[src/rtl/mips_pkg.sv]
// Shared datapath definitions: default register-file geometry, the hardwired
// zero index, and slice helpers for packed multi-port buses.
`ifndef MIPS_PKG_SV
`define MIPS_PKG_SV

// Port p of a packed bus whose fields are w bits wide.
`define RF_ADDR_SLICE(p, w) ((p) * (w)) +: (w)
`define RF_DATA_SLICE(p, w) ((p) * (w)) +: (w)

package mips_pkg;
    localparam int DEF_DATA_W   = 32;
    localparam int DEF_NUM_REGS = 32;
    localparam int ZERO_IDX     = 0;
endpackage

`endif

[src/rtl/regfile_rd_port.sv]
// One registered read port: zero-register / write-bypass / array selection
// followed by the read data and valid flops.
module regfile_rd_port
    import mips_pkg::*;
#(
    parameter int DATA_W   = DEF_DATA_W,
    parameter int NUM_REGS = DEF_NUM_REGS,
    parameter int ADDR_W   = $clog2(NUM_REGS),
    parameter bit ZERO_REG = 1'b1,
    parameter bit BYPASS   = 1'b1
) (
    input  logic              CLK,
    input  logic              RESET,
    input  logic              rd_en,
    input  logic [ADDR_W-1:0] rd_addr,
    input  logic [DATA_W-1:0] regs [NUM_REGS],
    input  logic              wr_en,
    input  logic [ADDR_W-1:0] wr_addr,
    input  logic [DATA_W-1:0] wr_data,
    output logic [DATA_W-1:0] rd_data,
    output logic              rd_valid
);

    localparam logic [ADDR_W-1:0] ZERO_A = ADDR_W'(ZERO_IDX);

    logic [DATA_W-1:0] sel_data;

    // Zero register wins over bypass so a dropped write never leaks through.
    always_comb begin
        sel_data = regs[rd_addr];
        if (ZERO_REG && (rd_addr == ZERO_A)) begin
            sel_data = '0;
        end else if (BYPASS && wr_en && (wr_addr == rd_addr)) begin
            sel_data = wr_data;
        end
    end

    always_ff @(posedge CLK or posedge RESET) begin
        if (RESET) begin
            rd_data  <= '0;
            rd_valid <= 1'b0;
        end else begin
            rd_valid <= rd_en;
            if (rd_en) begin
                rd_data <= sel_data;
            end
        end
    end

endmodule

[src/rtl/regfile_bypass.sv]
// Parametrised register file: NUM_RD registered read ports, one synchronous
// write port, optional hardwired zero register and write-to-read bypass.
module regfile_bypass
    import mips_pkg::*;
#(
    parameter int DATA_W   = DEF_DATA_W,
    parameter int NUM_REGS = DEF_NUM_REGS,
    parameter int ADDR_W   = $clog2(NUM_REGS),
    parameter int NUM_RD   = 2,
    parameter bit ZERO_REG = 1'b1,
    parameter bit BYPASS   = 1'b1
) (
    input  logic                     CLK,
    input  logic                     RESET,
    input  logic [NUM_RD-1:0]        rd_en,
    input  logic [NUM_RD*ADDR_W-1:0] rd_addr,
    output logic [NUM_RD*DATA_W-1:0] rd_data,
    output logic [NUM_RD-1:0]        rd_valid,
    input  logic                     wr_en,
    input  logic [ADDR_W-1:0]        wr_addr,
    input  logic [DATA_W-1:0]        wr_data,
    output logic                     wr_ack
);

    localparam logic [ADDR_W-1:0] ZERO_A = ADDR_W'(ZERO_IDX);

    // Strobe protocol: there is no back-pressure. A read issued with rd_en[p]
    // in cycle n yields rd_valid[p]=1 with its data in cycle n+1; a write with
    // wr_en in cycle n raises wr_ack in cycle n+1 only if it was committed.
    logic [DATA_W-1:0] regs [NUM_REGS];
    logic              wr_commit;

    assign wr_commit = wr_en && !(ZERO_REG && (wr_addr == ZERO_A));

    always_ff @(posedge CLK or posedge RESET) begin
        if (RESET) begin
            for (int i = 0; i < NUM_REGS; i++) begin
                regs[i] <= '0;
            end
            wr_ack <= 1'b0;
        end else begin
            if (wr_commit) begin
                regs[wr_addr] <= wr_data;
            end
            wr_ack <= wr_commit;
        end
    end

    for (genvar p = 0; p < NUM_RD; p++) begin : g_rd
        regfile_rd_port #(
            .DATA_W   (DATA_W),
            .NUM_REGS (NUM_REGS),
            .ADDR_W   (ADDR_W),
            .ZERO_REG (ZERO_REG),
            .BYPASS   (BYPASS)
        ) u_port (
            .CLK      (CLK),
            .RESET    (RESET),
            .rd_en    (rd_en[p]),
            .rd_addr  (rd_addr[`RF_ADDR_SLICE(p, ADDR_W)]),
            .regs     (regs),
            .wr_en    (wr_en),
            .wr_addr  (wr_addr),
            .wr_data  (wr_data),
            .rd_data  (rd_data[`RF_DATA_SLICE(p, DATA_W)]),
            .rd_valid (rd_valid[p])
        );
    end

endmodule

[config.mk]
export PLATFORM = asap7
export DESIGN_NAME = regfile_bypass
export DESIGN_NICKNAME = d
export VERILOG_FILES = /design/src/rtl/mips_pkg.sv /design/src/rtl/regfile_rd_port.sv /design/src/rtl/regfile_bypass.sv
export SDC_FILE = /design/constraint.sdc
export NUM_CORES = 2
export LEC_CHECK = 0
export ABC_AREA = 1
export BUFFER_PORTS_ARGS = -buffer_cell BUFx4_ASAP7_75t_R
export CAP_MARGIN = 20
export CORE_MARGIN = 0.75
export CORE_UTILIZATION = 59
export CORNER = BC
export CTS_BUF_LIST = BUFx8_ASAP7_75t_R
export DETAILED_ROUTE_END_ITERATION = 8
export PLACE_DENSITY = 0.87
export SETUP_SLACK_MARGIN = 15.0
export SYNTH_ARGS = -nofsm -noshare
export SYNTH_HDL_FRONTEND = slang
export SYNTH_SLANG_ARGS = --single-unit
[constraint.sdc]
# times in ps, capacitances in fF
create_clock -name CLK -period 1990 [get_ports CLK]
set_input_delay 199 -clock CLK [delete_from_list [all_inputs] [get_ports CLK]]
set_output_delay 199 -clock CLK [all_outputs]
set_load 0.5 [all_outputs]
==> flow_summary.yaml <==
status:
  status: "finished with violations"
  violations: "slew limit"
setup_path:
  cp_data_required_time_ps: 2055
  cp_data_arrival_time_ps: 785
  ff2ff_setup_slack_ps: 1814
  r2r-end: "g_rd[0].u_port.rd_data[5]"
  path_max_fanout: 59
  cp-end-kind: "register"
  setup.worst_path.start_class: "input port"
  crit_start: "rd_addr[6]"
  crit_type: "in -> reg"
  worst_r2r_path_depth: 9
  rr_startpoint: "regs[229]"
  worstSetupEndpoint: "g_rd[1].u_port.rd_data[9]"
logic_synthesis:
  yosys_warnings: 1
  synth_area_um2: 1062
  synth_top_area_share_pct: 37.78
  yosysUniqueCellTypes: 31
  avgSynthCellArea_um2: 0.1263
  synth_area_leaders: "DFFASRHQNx1 38%, NOR2x1 11%, AO21x1 11%"
  yosysTopAreaCell: "DFFASRHQNx1"
  synthCells: 8411
  synth_flop_cell: "DFFASRHQNx1"
  async_flop_share_pct: 100.0
  synth_seq_cells: 1059
  yosysSeqAreaShare_pct: 37.78
routing:
  wl_m3_um: 14970
  drt.antenna.violating_nets: 0
  highest_layer: "M7"
  drc: 0
  routed_wl_um: 30490
  wl_per_cell_um: 3.181
  m4WireLength_um: 6656
  wl_m2_um: 7595
  drtIter0Drc: 2580
  firstDrtPassIters: 5
  via_per_inst: 8.588
  num_vias: 82320
cts:
  cts_buffers: 119
  cts_setup_buffers: 0
  cts_buffer_depth: 3
  htreeDepth: 3
  cts_tree: "built"
  post_cts_resized: 0
  clkLatencyLatePin_ps: 84
  clockRootBuffer: "BUFx8"
  clkTransAtPathRegs_ps: 13
  cts.sinks: 1059
  cts_hold_buffers: 0
placement:
  globalplace.congestion: 0.5952
  hpwlAfterDp_um: 17270
  port_buffers: 118
  placed_area_um2: 1088
cells_and_area:
  drive_gt1_share_pct: 10.01
  diodes: 0
  fin_util_pct: 62.73
  layout_common_cells: "1,379 x NOR2x1, 1,354 x AO21x1, 1,059 x DFFASRHQNx1, 1,059 x TIEHIx1, 979 x INVx1"
  layout.cells.most_common: "NOR2x1"
  final_area_um2: 1120
  syn2layout_area_growth_pct: 5.419
  fin_nets: 9151
sta:
  tightest_slew_ps: 333.5
  rsz0062_at_grt: "false"
  skew_ps: 6.727
  clock.fmax_mhz: 1389
  final.setup.tns_ps: 0
  slew_headroom_pct: -4.214
  final_max_slew_viol_count: 30
  post-route-min-period_ps: 719.9
  period_share_pct: 36.18
  setup_violations: 0
  finalHoldViolCount: 0
floorplanning:
  ios: 119
  start_util_pct: 59.51
  rows: 156
  die_w_um: 43.94
  core_area_um2: 1785
  die_area_um2: 1930
  die_h_um: 43.94
worst_hold_path:
  hold_path.class: "reg -> reg"
  hp-start: "g_rd[0].u_port.rd_data[0]"
global_routing:
  grt_usage_pct: 18.48
  grt_max_degree: 195
  grt_remaining_overflow: 0
  grt_pass1_vias: 72290
  grt_pass1_wl_um: 44100
pwr:
  pwr-share-comb_pct: 32.9
  vdd_drop_max_mv: 0.8030
  p_leak_nw: 498.8
  power_density_nw_per_um2: 2128
  pwr-share-clk_pct: 28.5
  sw_frac_of_total_pct: 36.14
  p_seq_share_pct: 38.6
  power.internal_mw: 1.522
  switching_power_mw: 0.8613
run:
  maxCapViolations: 0
-- cell families after synthesis --
group           count (synthesis)  share of synthesized area (%)
compound gates               3344                          33.05
simple gates                 2309                          19.46
other cells                     1                       0.004117
flops                        1059                          37.78
buf+inv                      1688                          9.547
xor+xnor                       10                         0.1537
-- through the flow --
step,hold WS (ps),instances,setup WS (ps),power [mW]
2_1_floorplan,45.25,9469,763.5,1.614
3_3_place_gp,46.44,9354,1270,1.677
3_5_place_dp,47.02,9365,1265,1.692
4_1_cts,47.34,9581,1354,2.353
5_1_grt,50.44,9585,1287,2.432
6_report,47.51,9585,1270,2.384
-- area by class of cell --
| type | count | area (um2) |
|---|---|---|
| Clock inverter | 52 | 2.537 |
| Multi-Input combinational cell | 5663 | 559.6 |
| Fill cell | 8491 | 665.4 |
| Tap cell | 391 | 11.40 |
| Tie cell | 1059 | 46.32 |
| Inverter | 957 | 42.66 |
| Sequential cell | 1059 | 401.4 |
| Timing Repair Buffer | 240 | 27.44 |
| Clock buffer | 164 | 28.69 |
-- worst min-delay path by stage --
stage | end | slack, ps | depth (start not counted)
after global placement | g_rd[0].u_port.rd_data[0] | 46 | 3
after detailed placement | g_rd[0].u_port.rd_data[0] | 47 | 3
after CTS | g_rd[0].u_port.rd_data[0] | 47 | 3
after floorplan | g_rd[0].u_port.rd_data[0] | 45 | 3
after global routing | g_rd[0].u_port.rd_data[31] | 50 | 3
final | g_rd[0].u_port.rd_data[0] | 48 | 3
-- state kept, by name (all words and copies together) (netlist names) --
register / cells
g_rd.u_port.rd_data: 64
g_rd.u_port.rd_valid: 2
wr_ack: 1
regs: 992
-- power by group through the flow --
| stage | Sequential [mW] | Clock (mW) | Combinational (mW) |
|---|---|---|---|
| 2_1_floorplan | 0.948 | 0 | 0.666 |
| 3_3_place_gp | 0.929 | 0 | 0.748 |
| 3_5_place_dp | 0.931 | 0 | 0.761 |
| 4_1_cts | 0.918 | 0.671 | 0.764 |
| 5_1_grt | 0.925 | 0.699 | 0.808 |
| 6_report | 0.919 | 0.680 | 0.784 |
-- synth_stat cells, drive strengths merged (9+ instances only) --
master     instances
BUF              731
INV              957
XNOR2             10
OA21             428
AND3              15
DFFASRHQN       1059
NAND2            865
AOI21            587
OAI22              9
AO21            1354
AND2              13
AOI211            98
OAI21            838
NOR3              34
NOR2            1379
AOI22             30
-- layer usage --
layer	global-route usage, %	vias to the layer above
M6	0.1273	7
M1	-	27490
M4	7.475	990
M7	0.01139	-
M3	38.20	9719
M2	40.49	44080
M5	4.495	41
-- worst max-delay path, cell delays in order --
cell and delay, ps:
BUFx6f 23, INVx5 60, NAND2x2 123, INVx3 76, BUFx3 57, NAND2x1 27, NAND2x1 10, OAI21x1 11
NOR2x1 11, OAI21x1 12, AOI21x1 11, OAI21x1 12
Note: power is estimated with default switching activity, not from simulation.
